[config.mk]
export PLATFORM = ihp-sg13g2
export DESIGN_NAME = ps2_kbd_decoder
export DESIGN_NICKNAME = d
export VERILOG_FILES = /design/src/rtl/ps2_kbd_decoder.sv
export SDC_FILE = /design/constraint.sdc
export NUM_CORES = 1
export LEC_CHECK = 0
export ABC_AREA = 1
export BUFFER_PORTS_ARGS = -buffer_cell sg13g2_buf_2
export CAP_MARGIN = 20
export CORE_MARGIN = 20
export CORE_UTILIZATION = 55
export CTS_CLUSTER_DIAMETER = 150
export DETAILED_ROUTE_END_ITERATION = 8
export PLACE_DENSITY = 0.86
export RECOVER_POWER = 25
export SYNTH_ARGS = -nofsm -noshare
export SYNTH_HDL_FRONTEND = slang
export SYNTH_SLANG_ARGS = --single-unit
export TNS_END_PERCENT = 30
[constraint.sdc]
create_clock -name clk -period 1.87 [get_ports clk]
set_clock_uncertainty 0.1 [all_clocks]
set_input_delay 0.2805 -clock clk [delete_from_list [all_inputs] [get_ports clk]]
set_output_delay 0.2805 -clock clk [all_outputs]
set_load 0.02 [all_outputs]
[src/rtl/ps2_kbd_decoder.sv]
// PS/2 keyboard receiver (scan code set 2) presenting the held key as an ASCII level.
// Handles pin synchronization, framing/parity, timeout, F0/E0 prefixes and the key map.
module ps2_kbd_decoder #(
  parameter int TIMEOUT_CYCLES = 50000
) (
  input  logic       clk,
  input  logic       rst,
  input  logic       ps2_clk,
  input  logic       ps2_data,
  output logic [7:0] key,
  output logic       key_valid,
  output logic [7:0] scan_code,
  output logic       frame_err
);

  localparam int CW = $clog2(TIMEOUT_CYCLES + 1);

  typedef enum logic [1:0] {R_IDLE, R_DATA, R_PAR, R_STOP} rx_t;
  typedef enum logic [1:0] {D_NORM, D_BRK, D_EXT, D_EXTBRK} dec_t;

  // clk_s[0]/[1] are the synchronizer stages, clk_s[2] is sync2 one cycle back
  logic [2:0]    clk_s;
  logic [1:0]    dat_s;
  logic          fall, din;
  rx_t           rx_st;
  dec_t          dec_st;
  logic [2:0]    bit_cnt;
  logic [7:0]    sh;
  logic          par;
  logic [CW-1:0] to_cnt;
  logic          byte_rdy;
  logic [7:0]    asc;

  assign fall = clk_s[2] & ~clk_s[1];
  assign din  = dat_s[1];

  function automatic logic [7:0] to_ascii(input logic [7:0] c);
    case (c)
      8'h1C: to_ascii = "A";  8'h32: to_ascii = "B";  8'h21: to_ascii = "C";
      8'h23: to_ascii = "D";  8'h24: to_ascii = "E";  8'h2B: to_ascii = "F";
      8'h34: to_ascii = "G";  8'h33: to_ascii = "H";  8'h43: to_ascii = "I";
      8'h3B: to_ascii = "J";  8'h42: to_ascii = "K";  8'h4B: to_ascii = "L";
      8'h3A: to_ascii = "M";  8'h31: to_ascii = "N";  8'h44: to_ascii = "O";
      8'h4D: to_ascii = "P";  8'h15: to_ascii = "Q";  8'h2D: to_ascii = "R";
      8'h1B: to_ascii = "S";  8'h2C: to_ascii = "T";  8'h3C: to_ascii = "U";
      8'h2A: to_ascii = "V";  8'h1D: to_ascii = "W";  8'h22: to_ascii = "X";
      8'h35: to_ascii = "Y";  8'h1A: to_ascii = "Z";
      8'h45: to_ascii = "0";  8'h16: to_ascii = "1";  8'h1E: to_ascii = "2";
      8'h26: to_ascii = "3";  8'h25: to_ascii = "4";  8'h2E: to_ascii = "5";
      8'h36: to_ascii = "6";  8'h3D: to_ascii = "7";  8'h3E: to_ascii = "8";
      8'h46: to_ascii = "9";  8'h29: to_ascii = 8'h20;
      default: to_ascii = 8'h00;
    endcase
  endfunction

  assign asc = to_ascii(sh);

  always_ff @(posedge clk) begin
    if (rst) begin
      clk_s <= 3'b111;
      dat_s <= 2'b11;
    end else begin
      clk_s <= {clk_s[1:0], ps2_clk};
      dat_s <= {dat_s[0], ps2_data};
    end
  end

  always_ff @(posedge clk) begin
    if (rst) begin
      rx_st     <= R_IDLE;
      bit_cnt   <= 3'd0;
      sh        <= 8'h00;
      par       <= 1'b0;
      to_cnt    <= '0;
      byte_rdy  <= 1'b0;
      frame_err <= 1'b0;
    end else begin
      byte_rdy  <= 1'b0;
      frame_err <= 1'b0;
      if (fall) begin
        to_cnt <= '0;
        case (rx_st)
          R_IDLE: if (!din) begin
            rx_st   <= R_DATA;
            bit_cnt <= 3'd0;
          end
          R_DATA: begin
            sh      <= {din, sh[7:1]};
            bit_cnt <= bit_cnt + 3'd1;
            if (bit_cnt == 3'd7) rx_st <= R_PAR;
          end
          R_PAR: begin
            par   <= din;
            rx_st <= R_STOP;
          end
          R_STOP: begin
            if (din && (^{sh, par})) byte_rdy  <= 1'b1;
            else                     frame_err <= 1'b1;
            rx_st <= R_IDLE;
          end
          default: rx_st <= R_IDLE;
        endcase
      end else if (rx_st == R_IDLE) begin
        to_cnt <= '0;
      end else if (to_cnt == CW'(TIMEOUT_CYCLES - 1)) begin
        // stalled partial frame: drop it, decoder prefix state is kept
        rx_st     <= R_IDLE;
        frame_err <= 1'b1;
        to_cnt    <= '0;
      end else begin
        to_cnt <= to_cnt + 1'b1;
      end
    end
  end

  // sh is stable here: the next fall is at least 4 cycles after byte_rdy
  always_ff @(posedge clk) begin
    if (rst) begin
      dec_st    <= D_NORM;
      key       <= 8'h00;
      key_valid <= 1'b0;
      scan_code <= 8'h00;
    end else begin
      key_valid <= 1'b0;
      if (byte_rdy) begin
        scan_code <= sh;
        case (dec_st)
          D_NORM: begin
            if      (sh == 8'hF0) dec_st <= D_BRK;
            else if (sh == 8'hE0) dec_st <= D_EXT;
            else begin
              key       <= asc;
              key_valid <= 1'b1;
            end
          end
          D_BRK: begin
            if (asc != 8'h00 && asc == key) begin
              key       <= 8'h00;
              key_valid <= 1'b1;
            end
            dec_st <= D_NORM;
          end
          D_EXT:   dec_st <= (sh == 8'hF0) ? D_EXTBRK : D_NORM;
          default: dec_st <= D_NORM;
        endcase
      end
    end
  end

endmodule

## Word-level counts from Yosys, hierarchy flattened

Memories as Yosys holds them, arrays and structs flattened. A register that Yosys moved wholly into a read port is not among the register bits.
Index checks and enable logic that the tools add are counted.

- Register bits: 56
- Bits in latches: 0
- RAM bits: 0
- ROM bits: 896
- Input bits: 4
- Output and inout bits: 18
- Logic and storage cells: 85
- Memories: 1

- Add/subtract/negate cells: 2
- Multipliers: 0
- Divide/modulo/power cells: 0
- Order comparisons: 0
- Eq/ne operators: 17
- Shift operators: 0
- Mux-type cells: 29
- Bitwise operators: 5
- Reduce and logical (&&, ||, !) cells: 18

Memory list:

| memory | words | bits a word | read ports | clocked after Yosys merged registers in | wr ports | RTL line | RTL |
|---|---|---|---|---|---|---|---|
| (no name shown) | 128 | 7 | 1 | 1 | 0 | 38 | `case (c)` |

Operators with widths:

| cell | count |
|---|---|
| 8-bit 2-to-1 mux | 4 |
| 16-bit by 1-bit adder with 16-bit output (second input constant) | 1 |
| 16-bit equality test (second input constant) | 1 |
| 8-bit equality test (second input constant) | 2 |
| 2-bit 2-to-1 mux | 8 |
| 8-bit one-hot mux with 2 select lines | 1 |
| 7-bit 2-to-1 mux | 2 |
| 2-bit != test (second input constant) | 5 |
| 1-bit 2-to-1 mux | 9 |
| 9-bit parity | 1 |
| 8-bit equality test | 1 |
| 2-bit one-hot mux with 4 select lines | 1 |
| 8-bit nonzero test | 1 |
| 2-bit equality test (second input constant) | 3 |
| 3-bit != test (second input constant) | 2 |
| 3-bit one-hot mux with 2 select lines | 1 |
| 2-bit AND reduction | 3 |
| 2-bit nonzero test | 3 |
| 5-bit AND reduction | 1 |
| 2-bit by 1-bit equality test with 1-bit output (second input constant) | 2 |
| 2-bit zero test | 2 |
| 1-bit NOT | 4 |
| 2-bit one-hot mux with 2 select lines | 1 |
| 4-bit AND reduction | 1 |
| 10 further kinds | 11 |

## Longest topological paths before layout

Gate-level depths: netlist (run 1).

- Depth after elaboration: 5
- Depth in mapped cells: 17
- Depth with buffers taken out: 16

## Least setup slack after synthesis (run 1)

OpenSTA, ideal clock, no wires.

- Path kind: register -> register
- Start point: register rx_st[0]
- End point: register (tool-made name)
- Setup time: 118 ps
- Data arrival time: 1191 ps
- Data required time: 1652 ps
- Setup slack: 460 ps
- Cell stages (with the launch flop): 18
- Path buffers: 2
- Period minus slack after synthesis: 1410 ps
- Cell sequence: dfrbpq_1 > inv_4 > nor2_2 > nand2_2 > buf_8 > nor2_1 > nor2_1 > nand2b_1 > buf_8 > nand2_2 > nor2_2 > nand2b_2 > nand2_1 > nand3_1 > nand2_1 > nand2b_1 > nand2_1 > nand2_1

RTL lines:

| item | RTL line | RTL |
|---|---|---|
| start: declaration | 25 | `rx_t rx_st;` |
| start signal: assignment | 70 | `rx_st <= R_IDLE;` |
| start signal: assignment | 84 | `rx_st <= R_DATA;` |
| start signal: assignment | 90 | `if (bit_cnt == 3'd7) rx_st <= R_PAR;` |

==> out/results.tsv, run 1 <==
stage	metric	value	unit
detailed_routing	metal4_length	694	um
place	place_inst	528	
timing	fin_crit_sh	94.4	%
synthesis	ys_types	29	
floorplan	pin_count	22	
synthesis	avgSynthCellArea	14.4	um2
clock_tree	clk_latency	0.33	ns
worst_setup_path	crit_fanout	7	
clock_tree	cts_root_buf	buf_4	
synthesis	synth_area_leaders	dfrbpq_1, nand2_1, a21oi_1	
timing	fmax	0.566	GHz
layout	syn_to_final_growth	17.0	%
layout	regArea	0.00304	mm2
clock_tree	clockBufferDepth	2	
synthesis	ys_warn_count	1	
detailed_routing	dr_wl_metal3	4590	um
layout	fin_nets	555	
grt	grt_max_degree	17	
worst_setup_path	crit_type	reg -> reg	
detailed_routing	wl_metal2	5660	um
floorplan	die_area	0.0217	mm2
status	violations	fanout limit	
timing	rsz0062_at_grt	true	
timing	maxSlewHeadroom	87.2	%
grt	grt_pass1_vias	3037	
grt	gr-total-overflow	0	
timing	worstMarginPinSlew	0.322	ns
synthesis	yosysTopAreaCell	dfrbpq_1	
worst_setup_path	crit_required	1.99	ns
clock_tree	numClockSinks	62	
place	gp_congestion	0.477	
synthesis	synth_top_area_share	48.1	%
power	p_leak	0.254	uW
timing	fin_ws	0.104	ns
worst_setup_path	cp-start-kind	register	
synthesis	netlist_instances	440	
grt	grt_pass1_wl	17900	um
timing	hold_viol	0	
timing	period_minus_slack	1.77	ns
clock_tree	cts_tree	built	
worst_setup_path	worstSetupEndpointType	register	
min_path	hold_path.class	in -> reg	
clock_tree	clk_transition_reported_paths	0.03	ns
layout	finalNonFillerCells	551	
layout	n_fill_cell	543	
power	ir_drop	3100	uV
floorplan	num_rows	27	
detailed_routing	routedWlPerCell	19.9	um
timing	slew_violations	0	
clock_tree	cts_max_level	4	
detailed_routing	vias	3148	
detailed_routing	routed_wl	10900	um
detailed_routing	ant_nets	0	
floorplan	core_area	0.0109	mm2
clock_tree	cts_made_buffers	17	
place	numPortBuffers	20	
detailed_routing	remaining_drc_errors	0	
layout	diodes	0	
power	power_per_cell_area	387	mW/mm2
timing	setup_viol	0	
place	dpl_worst_slack	0.122	ns
synthesis	ys_seq_elements	62	
synthesis	netlist_area	0.00631	mm2
layout	finish.utilization	68.0	%
status	status	finished, violations left	
grt	antenna_found_initial	0	
detailed_routing	dr.first_iter.drc_count	199	
floorplan	die_h	147	um
worst_setup_path	cp_data_arrival_time	1.88	ns
layout	final_layout_size_suffix_gt1_share	14.3	%
detailed_routing	firstDrtPassIters	4	
job	drv_cap	0	
floorplan	die_x	147	um
place	detailed_place_hpwl	8430	um
floorplan	taps	0	
timing	drv_fanout	1	
grt	grt.total_usage	7.26	%
synthesis	synth-seq-area-share	48.1	%
floorplan	start_util	58.1	%
layout	multi_input_area	0.00283	mm2
detailed_routing	viasPerCell	5.71	
==> Yosys cell counts, drive strengths merged <==
master	number
a21oi	37
a22oi	2
buf	13
dfrbpq	62
inv	50
nand2	90
nand2b	15
nand3	34
nand4	4
nor2	50
nor2b	9
nor3	23
nor4	4
o21ai	33
tiehi	1
tielo	1
xnor2	8
xor2	4
==> what timing repair did <==
action	CTS	global route
hold buffers	2	0
hold endpoints to repair	2	0
resized for setup	0	1
setup endpoints to repair	0	7
setup buffers	0	2
==> cell families after synthesis <==
| group | share of synthesized area (%) |
|---|---|
| XOR/XNOR | 2.76 |
| other | 0.230 |
| buffers and inverters | 6.93 |
| AND/OR/NAND/NOR | 31.3 |
| AO/OA/AOI/OAI | 10.7 |
| flip-flops | 48.1 |
==> worst max-delay path, cell delays in order, from the launching register on <==
cell and delay (ns):
dfrbpq_1 0.24, inv_4 0.06, nor2_2 0.11, nand2_2 0.12
nand2_2 0.06, nand3_1 0.28, nand2_1 0.19, nand2_1 0.08
inv_1 0.06, a21oi_1 0.08, o21ai_1 0.07, nand3_1 0.10
nand2_1 0.05, o21ai_1 0.04
==> area by class of cell <==
| type | count | area share, % |
|---|---|---|
| clock buffers | 17 | 5.30 |
| clock inverters | 2 | 0.147 |
| inverters | 50 | 3.95 |
| multi-input cells | 313 | 38.2 |
| flip-flops and latches | 62 | 41.1 |
| tie cells | 63 | 6.19 |
| repair buffers | 44 | 5.08 |
==> where the power goes <==
| group | total [uW] | switching, uW | internal (uW) |
|---|---|---|---|
| registers | 1790 | 2.16 | 1790 |
| logic | 49.7 | 36.4 | 13.3 |
| clock network | 1020 | 372 | 647 |
| total | 2860 | 410 | 2450 |
==> per-stage QoR <==
stage | hold slack, ns | cell area [um2] | TNS [ns] | total power [uW]
after global placement | 0.155 | 6940 | 0 | 1850
after floorplan | 0.153 | 6760 | 0 | 1840
final | 0.0239 | 7390 | 0 | 2860
after detailed placement | 0.159 | 6940 | 0 | 1850
after CTS | 0.0183 | 7370 | 0 | 2870
after global routing | 0.0146 | 7390 | -0.106 | 2940
==> final timing paths <==
check | end | slack (ns) | cells after the start | start
max reg2reg | register | 0.10 | 13 | rx_st[0]$_SDFFE_PP0P_
min | rx_st[1]$_SDFFE_PP0P_ | 0.02 | 2 | rst
min reg2reg | clk_s[1]$_SDFF_PP1_ | 0.17 | 1 | clk_s[0]$_SDFF_PP1_
max | register | 0.10 | 13 | rx_st[0]$_SDFFE_PP0P_
==> cells in the final DEF (no fill, tap or decap), drive strengths merged <==
master,instances
nand2b,15
a22oi,2
nand2,90
a21oi,37
xor2,4
dfrbpq,62
buf,59
xnor2,8
inv,52
nor3,23
nor2,50
tiehi,62
nor4,4
tielo,1
dlygate4sd3,2
nand4,4
nor2b,9
o21ai,33
nand3,34
==> routing by layer <==
metal   part of all wire, %  up-vias  track usage, %
Metal1                    -     1641               -
Metal2                   52     1369            19.1
Metal3                   42      138            10.8
Metal4                  6.3        0           0.171
Metal5                    0        -               0
Power figures use the tool's default switching activity.
==> inputs of run 2 (changes only) <==
- PLACE_DENSITY: 0.86 -> 0.75
==> run 2 against run 1 <==
  * The flow still finishes with violations (fanout limit)
  * Global-route usage fell by 0.53 points
  * First-iteration DRC count is 22% lower
  * Final cell count fell by 0.36%
  * Critical path type unchanged
==> out/results.tsv, run 2 (synthesis results as in run 1) <==
stage	metric	value	unit	change
status	status	finished, violations left		
status	violations	fanout limit		
detailed_routing	routed_wl	10200	um	-6.8%
clock_tree	clockBufferDepth	2		unchanged
layout	n_fill_cell	557		+2.6%
job	drv_cap	0		unchanged
layout	layout_commonest_cell	nand2_1		
clock_tree	cts_tree	built		
detailed_routing	ant_nets	0		unchanged
floorplan	start_util	58.1	%	unchanged
detailed_routing	vias	2989		-5.1%
worst_setup_path	cp-start-kind	register		
timing	slew_violations	0		unchanged
layout	finish.utilization	67.8	%	-0.15 points
grt	grt_pass1_vias	3055		+0.59%
floorplan	die_area	0.0217	mm2	unchanged
grt	gr-total-overflow	0		unchanged
detailed_routing	routedWlPerCell	18.6	um	-6.4%
min_path	hp-start	clk_s[0]$_SDFF_PP1_		
layout	multi_input_area	0.00283	mm2	+0.26%
detailed_routing	dr.first_iter.drc_count	155		-22%
timing	rsz0062_at_grt	false		
worst_setup_path	r2r-start	clk_s[1]$_SDFF_PP1_		
layout	regArea	0.00304	mm2	unchanged
clock_tree	clk_transition_reported_paths	0.03	ns	about the same
grt	grt_max_degree	17		unchanged
place	numPortBuffers	20		unchanged
timing	drv_fanout	1		unchanged
clock_tree	cts_setup_buffers	0		unchanged
timing	fin_crit_sh	91.7	%	-2.7 points
grt	grt.total_usage	6.72	%	-0.53 points
layout	diodes	0		unchanged
min_path	hold_path.class	reg -> reg		
clock_tree	clk_latency	0.32	ns	about the same
timing	worstMarginPinSlew	0.313	ns	-0.00893 ns
timing	maxSlewHeadroom	87.5	%	+0.36 points
clock_tree	numClockSinks	62		unchanged
worst_setup_path	crit_required	1.97	ns	-0.02 ns
worst_setup_path	crit_fanout	8		+1
power	ir_drop	3840	uV	+24%
detailed_routing	viasPerCell	5.44		-4.7%
layout	fin_nets	553		-0.36%
power	power_per_cell_area	384	mW/mm2	-0.72%
floorplan	num_rows	27		unchanged
layout	final_cell_mix	nand2_1, dfrbpq_1, tiehi, inv_1, nor2_1		
clock_tree	cts_root_buf	buf_4		
clock_tree	cts_made_buffers	17		unchanged
clock_tree	cts_max_level	4		unchanged
floorplan	die_x	147	um	unchanged
floorplan	core_area	0.0109	mm2	unchanged
worst_setup_path	worstSetupEndpointType	register		
place	detailed_place_hpwl	8180	um	-3.0%
layout	final_layout_size_suffix_gt1_share	14.4	%	+0.052 points
timing	fmax	0.583	GHz	+3.0%
worst_setup_path	crit_type	reg -> reg		
worst_setup_path	cp_data_arrival_time	1.82	ns	-0.06 ns
power	p_total	2830	uW	-0.94%
detailed_routing	firstDrtPassIters	4		unchanged
power	p_leak	0.251	uW	-1.4%
grt	grt_pass1_wl	17000	um	-5.3%
worst_setup_path	cp-startpoint	clk_s[1]$_SDFF_PP1_		
timing	setup_viol	0		unchanged
floorplan	taps	0		unchanged
place	gp_congestion	0.500		+4.9%
floorplan	die_h	147	um	unchanged
timing	period_minus_slack	1.71	ns	-0.0511 ns
detailed_routing	remaining_drc_errors	0		unchanged
floorplan	pin_count	22		unchanged
layout	syn_to_final_growth	16.8	%	
grt	antenna_found_initial	0		unchanged
timing	hold_viol	0		unchanged
timing	tns	0	ns	unchanged
[run 2: final timing paths]
path / slack (ns) / to / cells past startpoint
setup / recovery: 0.16 / register / 14
hold / removal: 0.16 / clk_s[1]$_SDFF_PP1_ / 1
setup reg to reg: 0.16 / register / 14
hold reg to reg: 0.16 / clk_s[1]$_SDFF_PP1_ / 1
[run 2: metrics by stage]
stage               setup slack (ns)  cell area (um2)  hold WS (ns)  instances
floorplan                      0.460             6760         0.153        501
global placement               0.199             6940         0.155        528
detailed placement             0.165             6940         0.157        528
CTS                            0.176             7340       0.00531        547
global route                  0.0111             7370         0.175        549
finish                         0.155             7370         0.165        549
[run 2: layout make-up]
class | instances | area share (%)
Clock inverter | 2 | 0.148
Clock buffer | 17 | 5.31
Tie cell | 63 | 6.20
Sequential cell | 62 | 41.2
Multi-Input combinational cell | 313 | 38.4
Inverter | 50 | 3.96
Timing Repair Buffer | 42 | 4.77
[run 2: layer usage]
layer / up-vias / wire [um] / track usage (%)
Metal5: - / 9 / 0
Metal4: 3 / 275 / 0.0856
Metal3: 63 / 4640 / 11.2
Metal2: 1294 / 5280 / 16.2
Metal1: 1629 / - / -
[run 2: what timing repair did]
action                                  4_1_cts  5_1_grt
hold buffers                                  0        2
endpoints found under the setup margin        0        2
hold endpoints to repair                      0        2
resized for setup                             0        4
[run 2: critical path, cell delays in order, from the launching register on]
cell and delay, ns:
dfrbpq_1 0.18, inv_1 0.04, nand2_1 0.12, nor2_2 0.16, nor2_1 0.07, nand2b_1 0.26, inv_2 0.15, nand2_2 0.10
inv_1 0.06, nand2_1 0.08, nand3_1 0.05, nand2_1 0.07, o21ai_1 0.05, nand2_1 0.07, nand2b_1 0.05
[run 2: power breakdown]
part	internal, uW	switching (uW)
Sequential	1790	2.02
Combinational	12.9	36.2
Clock	645	347
==> inputs of run 3 (changes only) <==
- CORE_MARGIN: 20 -> default
- CORE_UTILIZATION: 55 -> 50
- PLACE_DENSITY: 0.75 -> 0.69
==> run 3 against run 2 <==
  * The flow still finishes with violations (fanout limit)
  * Setup slack got worse by 0.029 ns
  * First-iteration DRC count is 23% higher
  * Via count rose by 1.4%
  * Clock-buffer cell count stayed put
  * Register-to-register slack got worse by 0.03 ns
  * Hold slack got worse by 0.14 ns
  * Flip-flop and latch count is the same
  * Largest cell class unchanged
==> out/results.tsv, run 3 (synthesis results as in run 1) <==
stage	metric	value	unit	change
timing	worstMarginPinSlew	0.311	ns	-0.00142 ns
status	status	finished, violations left		
clock_tree	cts_tree	built		
floorplan	start_util	51.5	%	-6.6 points
timing	maxSlewHeadroom	87.6	%	about the same
floorplan	taps	0		unchanged
floorplan	core_area	0.0123	mm2	+13%
worst_setup_path	crit_fanout	8		unchanged
layout	final_layout_size_suffix_gt1_share	14.8	%	+0.36 points
worst_setup_path	cp-start-kind	register		
worst_setup_path	crit_type	reg -> reg		
min_path	hold_path.class	in -> reg		
floorplan	die_x	147	um	+0.16%
detailed_routing	remaining_drc_errors	0		unchanged
clock_tree	numClockSinks	62		unchanged
job	drv_cap	0		unchanged
floorplan	num_rows	29		+7.4%
clock_tree	clk_transition_reported_paths	0.03	ns	about the same
worst_setup_path	crit_required	1.97	ns	about the same
grt	grt_max_degree	17		unchanged
layout	regArea	0.00304	mm2	unchanged
timing	fmax	0.574	GHz	-1.6%
layout	n_fill_cell	676		+21%
clock_tree	cts_made_buffers	17		unchanged
timing	setup_viol	0		unchanged
detailed_routing	wl_metal2	5260	um	-0.38%
grt	grt.total_usage	6.99	%	+0.27 points
detailed_routing	routed_wl	10200	um	+0.22%
power	power_per_cell_area	386	mW/mm2	+0.56%
worst_setup_path	cp_data_arrival_time	1.84	ns	+0.02 ns
clock_tree	cts_root_buf	buf_4		
timing	hold_viol	0		unchanged
floorplan	die_area	0.0217	mm2	+0.31%
layout	layout_commonest_cell	nand2_1		
place	gp_congestion	0.465		-7.1%
clock_tree	clockBufferDepth	2		unchanged
layout	final_cell_mix	nand2_1, dfrbpq_1, tiehi, inv_1, nor2_1		
layout	stdcell_area	0.00737	mm2	unchanged
power	p_leak	0.335	uW	+33%
power	ir_drop	2720	uV	-29%
detailed_routing	viasPerCell	5.52		+1.4%
layout	multi_input_area	0.00283	mm2	about the same
detailed_routing	dr_wl_metal3	4760	um	+2.6%
grt	antenna_found_initial	0		unchanged
clock_tree	clk_latency	0.33	ns	about the same
place	dpl-instance-area	0.00693	mm2	-0.13%
floorplan	pin_count	22		unchanged
grt	gr-total-overflow	0		unchanged
place	detailed_place_hpwl	8050	um	-1.6%
worst_setup_path	worstSetupEndpointType	register		
grt	grt_pass1_wl	17500	um	+2.8%
layout	syn_to_final_growth	16.8	%	unchanged
detailed_routing	dr.first_iter.drc_count	191		+23%
timing	drv_fanout	1		unchanged
floorplan	die_h	147	um	+0.16%
timing	period_minus_slack	1.74	ns	+0.0286 ns
detailed_routing	ant_nets	0		unchanged
timing	fin_crit_sh	93.2	%	+1.5 points
timing	tns	0	ns	unchanged
detailed_routing	routedWlPerCell	18.6	um	+0.22%
timing	slew_violations	0		unchanged
grt	grt_pass1_vias	3097		+1.4%
detailed_routing	firstDrtPassIters	4		unchanged
place	numPortBuffers	20		unchanged
detailed_routing	metal4_length	203	um	-26%
timing	rsz0062_at_grt	false		
layout	diodes	0		unchanged
layout	fin_nets	553		unchanged
detailed_routing	vias	3031		+1.4%
status	violations	fanout limit		
clock_tree	cts_max_level	4		unchanged
## run 3: cell count changes in the layout (fill, tap and decap cells not counted), sizes merged
cell	change
buf	+1
dlygate4sd3	-1
## run 3: cell type report
cell class / instances / area share (%)
Tie cell: 63 / 6.20
Clock buffer: 17 / 5.31
Clock inverter: 2 / 0.148
Timing Repair Buffer: 42 / 4.80
Sequential cell: 62 / 41.2
Multi-Input combinational cell: 313 / 38.4
Inverter: 50 / 3.96
## run 3: worst paths after layout
| kind | cells past startpoint | endpoint | startpoint | slack [ns] |
|---|---|---|---|---|
| max | 12 | register | rx_st[0]$_SDFFE_PP0P_ | 0.13 |
| min | 2 | clk_s[0]$_SDFF_PP1_ | ps2_clk | 0.02 |
| max reg2reg | 12 | register | rx_st[0]$_SDFFE_PP0P_ | 0.13 |
| min reg2reg | 1 | clk_s[1]$_SDFF_PP1_ | clk_s[0]$_SDFF_PP1_ | 0.17 |
## run 3: power breakdown
group	switching, uW	internal [uW]
Clock	363	646
Combinational	36.1	11.8
Sequential	1.99	1790
## run 3: routing by layer
metal,track usage (%),vias up,part of all wire (%)
Metal1,-,1634,-
Metal5,0,-,0
Metal2,16.7,1346,51
Metal4,0,0,2.0
Metal3,11.8,51,47
## run 3: timing repair
action,in CTS,in global routing
hold endpoints to repair,0,1
setup buffers,0,2
resized for setup,0,3
hold buffers,0,1
endpoints found under the setup margin,0,7
## run 3: metrics by stage
stage               hold WS [ns]  instances  setup WS [ns]  util (%)  power, uW
floorplan                  0.153        501          0.460         -       1840
global placement           0.155        527          0.111      56.5       1850
detailed placement         0.160        527         0.0860      56.5       1850
CTS                       0.0104        546         0.0752      59.8       2870
global route             0.00227        549        0.00320      60.1       2950
finish                    0.0210        549          0.126      60.1       2850
## run 3: worst max-delay path: stages, from the launching register on
cell and delay [ns]:
dfrbpq_1 0.23, inv_4 0.05, nor2_2 0.10, nand2_2 0.12
buf_2 0.15, o21ai_1 0.13, a21oi_2 0.13, inv_4 0.05
buf_1 0.17, nand3_1 0.12, o21ai_1 0.06, a21oi_1 0.10
o21ai_1 0.10
